File: config.mk
export PLATFORM = asap7
export DESIGN_NAME = shift_frame_engine
export DESIGN_NICKNAME = d
export VERILOG_FILES = /design/src/rtl/shift_frame_engine.sv
export SDC_FILE = /design/constraint.sdc
export NUM_CORES = 1
export LEC_CHECK = 0
export CELL_PAD_IN_SITES_DETAIL_PLACEMENT = 1
export CELL_PAD_IN_SITES_GLOBAL_PLACEMENT = 2
export CORE_UTILIZATION = 39
export CORNER = BC
export CTS_CLUSTER_SIZE = 25
export DETAILED_ROUTE_END_ITERATION = 10
export DONT_BUFFER_PORTS = 1
export PLACE_DENSITY = 0.92
export SLEW_MARGIN = 40
export SYNTH_ARGS = -nofsm -noshare
export SYNTH_HDL_FRONTEND = slang
export SYNTH_SLANG_ARGS = --single-unit
File: constraint.sdc
# times in ps, capacitances in fF
create_clock -name clk -period 330 [get_ports clk]
set_input_delay 0 -clock clk [delete_from_list [all_inputs] [get_ports clk]]
set_output_delay 0 -clock clk [all_outputs]
set_load 2 [all_outputs]
File: src/rtl/shift_frame_engine.sv
// Framed shift register: LOAD starts a frame, WIDTH shifts finish it.
// Optional SHIFT_FRAME_LSBFIRST_EN adds an lsbFirst direction input.
module shift_frame_engine #(
  parameter int WIDTH = 8
) (
  input  logic                       clk,
  input  logic                       reset,
  input  logic                       serialClkposedge,
  input  logic [1:0]                 mode,
  input  logic [WIDTH-1:0]           parallelIn,
  input  logic                       serialIn,
`ifdef SHIFT_FRAME_LSBFIRST_EN
  input  logic                       lsbFirst,
`endif
  output logic [WIDTH-1:0]           parallelOut,
  output logic                       serialOut,
  output logic [$clog2(WIDTH+1)-1:0] bitCount,
  output logic                       busy,
  output logic                       frameDone
);

  localparam int CW = $clog2(WIDTH+1);
  localparam logic [CW-1:0] LAST = CW'(WIDTH - 1);

  localparam logic [1:0] HOLD  = 2'b00;
  localparam logic [1:0] LOAD  = 2'b01;
  localparam logic [1:0] SHIFT = 2'b10;
  localparam logic [1:0] CLEAR = 2'b11;

  typedef enum logic {IDLE, FRAME} state_t;

  state_t            state;
  logic [WIDTH-1:0]  shiftReg;
  logic [CW-1:0]     count;
  logic              done;
  logic              lsb;
  logic [WIDTH-1:0]  shifted;

  always_comb begin
`ifdef SHIFT_FRAME_LSBFIRST_EN
    lsb = lsbFirst;
`else
    lsb = 1'b0;
`endif
    shifted = lsb ? {serialIn, shiftReg[WIDTH-1:1]}
                  : {shiftReg[WIDTH-2:0], serialIn};
  end

  // CLEAR ignores the strobe; LOAD/SHIFT need it.
  always_ff @(posedge clk) begin
    if (reset) begin
      state    <= IDLE;
      shiftReg <= '0;
      count    <= '0;
      done     <= 1'b0;
    end else begin
      done <= 1'b0;
      if (mode == CLEAR) begin
        state    <= IDLE;
        shiftReg <= '0;
        count    <= '0;
      end else if (serialClkposedge) begin
        case (mode)
          LOAD: begin
            shiftReg <= parallelIn;
            count    <= '0;
            state    <= FRAME;
          end
          SHIFT: begin
            shiftReg <= shifted;
            if (state == FRAME) begin
              if (count == LAST) begin
                count <= '0;
                state <= IDLE;
                done  <= 1'b1;
              end else begin
                count <= count + CW'(1);
              end
            end
          end
          HOLD: ;
          default: ;
        endcase
      end
    end
  end

  assign parallelOut = shiftReg;
  assign serialOut   = lsb ? shiftReg[0] : shiftReg[WIDTH-1];
  assign bitCount    = count;
  assign busy        = (state == FRAME);
  assign frameDone   = done;

endmodule

==> results.rst <==
.. list-table::
   :header-rows: 1

   * - Metric
     - Value
   * - Status
     - finished, final reports clean
   * - Number of top-level design ports
     - 29
   * - Clock root cell
     - BUFx2_ASAP7_75t_R
   * - Number of antenna repair diodes
     - 0
   * - Final estimated routing congestion in global placement
     - 0.497
   * - Number of synthesized register bits
     - 14
   * - Area of the die
     - 55.9 um2
   * - Global Route Usage Sum
     - 5.84%
   * - Max stage delay on crit path
     - 43 ps
   * - Resized Gates After CTS
     - 0
   * - Count of TritonRoute iterations in the first routing pass
     - 2
   * - Leakage component of the power
     - 0.00796 uW
   * - Aggregate negative setup slack
     - 0 ps
   * - Most congested layer reported by global routing
     - M2
   * - Count of different cell masters after synthesis
     - 24
   * - Fin crit period
     - 154 ps
   * - Worst setup EP type
     - flip-flop
   * - Syn Nets
     - 114
   * - CP Data Required Time
     - 362 ps
   * - DR iter-0 viols
     - 43
   * - Max transition margin
     - 82.2%
   * - Peak VDD IR
     - 3260 uV
   * - Maximum clock path buffer count
     - 2
   * - Setup repair after global routing missed its margin
     - no
   * - Fraction of the yosys area taken by sequential cells
     - 34.9%
   * - Area growth from synthesis to layout
     - 18.7%
   * - Number of fill cells in the layout
     - 212
   * - Die height
     - 7.48 um
   * - Multi-input logic area
     - 5.99 um2
   * - Core Rows
     - 19
   * - Maximum capacitance violations
     - 0
   * - M2 Use GR
     - 12.1%
   * - M3 routing resource usage after global routing
     - 10.5%
   * - Post-Place Setup Slack
     - 195 ps
   * - Total gr overflow
     - 0
   * - Number of hold violations in the final report
     - 0
   * - DR vias/cell
     - 6.24
   * - Detailed-route wire length
     - 261 um
   * - Number of instances in the synthesized netlist
     - 100
   * - Vias in the first global route
     - 951
   * - Number of placed instances with taps included
     - 130
   * - Final setup skew
     - 1.89 ps
   * - Global-route wire length before repair
     - 420 um
   * - Total chip power
     - 131 uW
   * - Cell repeated most along the worst path
     - BUFx2_ASAP7_75t_R
   * - Routed Antenna Nets
     - 0
   * - CTS tree
     - built
   * - Core footprint
     - 27.7 um2
   * - Data arrival time at the worst-slack endpoint
     - 186 ps
   * - Sequential cell area
     - 4.08 um2
   * - Pwr dens
     - 9430 nW/um2
   * - Netlist area before placement
     - 11.7 um2
   * - Worst min-delay path class
     - in2reg
   * - Die boundary width
     - 7.48 um
   * - Half-perimeter wire length after placement
     - 179 um
   * - Cell with the largest stage delay on the worst path
     - OR4x1_ASAP7_75t_R
   * - Number of sinks on the clock net
     - 14
   * - Yosys warning count
     - 1
   * - Number of buffers and inverters on the critical path
     - 2
   * - Total clock buffers created by CTS
     - 3
   * - Chain of cells forming the critical path
     - OR4x1 -> AO32x1 -> BUFx2 -> AND3x2 -> BUFx2
   * - Clock Latency Late Sink
     - 31 ps
   * - Initial standard-cell utilization of the core
     - 42.3%
   * - Synth Area per Inst
     - 0.117 um2
   * - Tightest Pin Transition
     - 57.0 ps
   * - Post-route cell area
     - 13.9 um2
   * - Number of nets in the finished design
     - 134
   * - Crit path setup slack, layout
     - 176 ps
   * - M4 capacity usage during global routing
     - 2.54%
   * - Deepest level of the CTS H-tree
     - 1
   * - Detailed-route wire length per cell
     - 1.67 um
   * - Share of cells above drive strength 1
     - 39.0%
   * - Top achievable clock speed
     - 6.48 GHz
   * - Slew Limit Fails
     - 0
   * - Port Buffers
     - 0
   * - Total setup violations reported at the end of the flow
     - 0
   * - Launching element type of the critical path
     - flip-flop
   * - Worst setup path category
     - reg2reg
   * - Share of the clock period used by the worst path after layout
     - 46.7%
   * - DRC
     - 0
   * - Post-CTS Repair Setup Buffers
     - 0
   * - Largest net degree at the start of global routing
     - 13
   * - Quantity of hold-fixing buffers added after cts
     - 23
   * - Area post-placement
     - 12.0 um2
   * - Largest fanout on the critical path
     - 7
   * - Via Count
     - 973
   * - Category of cells accounting for the largest share of critical-path delay
     - simple AND/OR/NAND/NOR gates
   * - Non-Filler Instances
     - 156
   * - Post-CTS clock slew at the launch and capture registers of the worst setup and hold paths
     - 19 ps
==> metal layers <==
| layer | vias up | part of all wire, % | routed length [um] |
|---|---|---|---|
| M7 | - | 0 | 0 |
| M6 | 0 | 0 | 0 |
| M5 | 0 | 7.3 | 19 |
| M4 | 17 | 13 | 33 |
| M3 | 64 | 43 | 113 |
| M2 | 516 | 36 | 95 |
| M1 | 376 | - | - |
==> state kept, by name (all words and copies together) (netlist names) <==
| name | count |
|---|---|
| frameDone | 1 |
| bitCount | 4 |
| busy | 1 |
| parallelOut | 8 |
==> power breakdown <==
part / switching [uW] / internal [uW] / leakage, uW / total [uW]
Clock: 20.4 / 12.4 / 0.000130 / 32.7
Combinational: 15.5 / 14.6 / 0.00554 / 30.1
Sequential: 0.834 / 67.4 / 0.00229 / 68.2
==> cell usage in the layout (no fill, tap or decap) <==
cell                  instances
OA211x2_ASAP7_75t_R           8
AO32x1_ASAP7_75t_R            1
XOR2x2_ASAP7_75t_R            1
NOR2x1_ASAP7_75t_R            1
AO221x1_ASAP7_75t_R           1
OAI21x1_ASAP7_75t_R           2
OR3x1_ASAP7_75t_R             2
DFFHQNx1_ASAP7_75t_R         14
OR2x2_ASAP7_75t_R             2
AO21x1_ASAP7_75t_R           19
OR4x1_ASAP7_75t_R             2
AND3x2_ASAP7_75t_R            2
NAND2x2_ASAP7_75t_R           1
NAND2x1_ASAP7_75t_R           2
OA21x2_ASAP7_75t_R            3
AND3x1_ASAP7_75t_R            9
INVx2_ASAP7_75t_R             2
BUFx2_ASAP7_75t_R            26
INVx1_ASAP7_75t_R            16
AND2x2_ASAP7_75t_R            1
NOR3x1_ASAP7_75t_R            1
AOI21x1_ASAP7_75t_R           2
==> cells in the mapped netlist <==
cell | instances | share of area [%]
DFFHQNx1_ASAP7_75t_R | 14 | 35
AOI21x1_ASAP7_75t_R | 2 | 2.0
NOR2x1_ASAP7_75t_R | 1 | 0.75
OA21x2_ASAP7_75t_R | 3 | 2.6
XOR2x2_ASAP7_75t_R | 1 | 1.4
INVx2_ASAP7_75t_R | 2 | 1.0
AND3x2_ASAP7_75t_R | 2 | 1.7
AND3x1_ASAP7_75t_R | 9 | 6.7
BUFx6f_ASAP7_75t_R | 3 | 3.7
BUFx2_ASAP7_75t_R | 4 | 2.5
INVx1_ASAP7_75t_R | 16 | 6.0
BUFx3_ASAP7_75t_R | 1 | 0.75
OA211x2_ASAP7_75t_R | 8 | 8.0
AND2x2_ASAP7_75t_R | 1 | 0.75
NOR3x1_ASAP7_75t_R | 1 | 1.4
AO32x1_ASAP7_75t_R | 1 | 1.0
NAND2x2_ASAP7_75t_R | 1 | 1.2
OR3x1_ASAP7_75t_R | 2 | 1.5
AO21x1_ASAP7_75t_R | 19 | 14
OR4x1_ASAP7_75t_R | 2 | 1.7
AO221x1_ASAP7_75t_R | 1 | 1.2
OR2x2_ASAP7_75t_R | 2 | 1.5
OAI21x1_ASAP7_75t_R | 2 | 2.0
NAND2x1_ASAP7_75t_R | 2 | 1.5
==> worst paths after layout <==
| kind | from | end | slack (ps) | depth (start not counted) |
|---|---|---|---|---|
| hold / removal | mode[0] | bitCount[0]$_SDFFE_PP0P_ | 0.5 | 4 |
| setup / recovery | busy$_SDFFE_PP0P_ | bitCount[3]$_SDFFE_PP0P_ | 176 | 5 |
| setup reg to reg | busy$_SDFFE_PP0P_ | bitCount[3]$_SDFFE_PP0P_ | 176 | 5 |
| hold reg to reg | bitCount[1]$_SDFFE_PP0P_ | bitCount[1]$_SDFFE_PP0P_ | 56 | 2 |
==> worst reg2reg max path, stage delays in order, from the launching register on <==
cell	delay, ps
DFFHQNx1_ASAP7_75t_R	41
OR4x1_ASAP7_75t_R	43
AO32x1_ASAP7_75t_R	33
BUFx2_ASAP7_75t_R	14
AND3x2_ASAP7_75t_R	12
BUFx2_ASAP7_75t_R	13
==> logic make-up (layout without fill, tap and decap cells) <==
group,after synthesis,count (layout),synth area share [%]
simple gates,23,23,18.8
compound gates,36,36,31.0
buf+inv,26,44,13.9
xor+xnor,1,1,1.37
flops,14,14,34.9
==> final cells by class <==
class | instances | share of cell area, %
inverters | 18 | 5.88
repair buffers | 23 | 12.1
multi-input cells | 60 | 43.1
flip-flops and latches | 14 | 29.4
clock buffers | 3 | 1.57
well taps | 38 | 7.97
==> per-stage QoR <==
stage          utilization [%]  hold WS, ps
6_report                  50.2        0.547
5_1_grt                   50.2        0.302
4_1_cts                   50.2        0.271
3_5_place_dp              43.3        -4.91
3_3_place_gp              43.3        -4.90
2_1_floorplan                -        -5.27
Power figures use the tool's default switching activity.
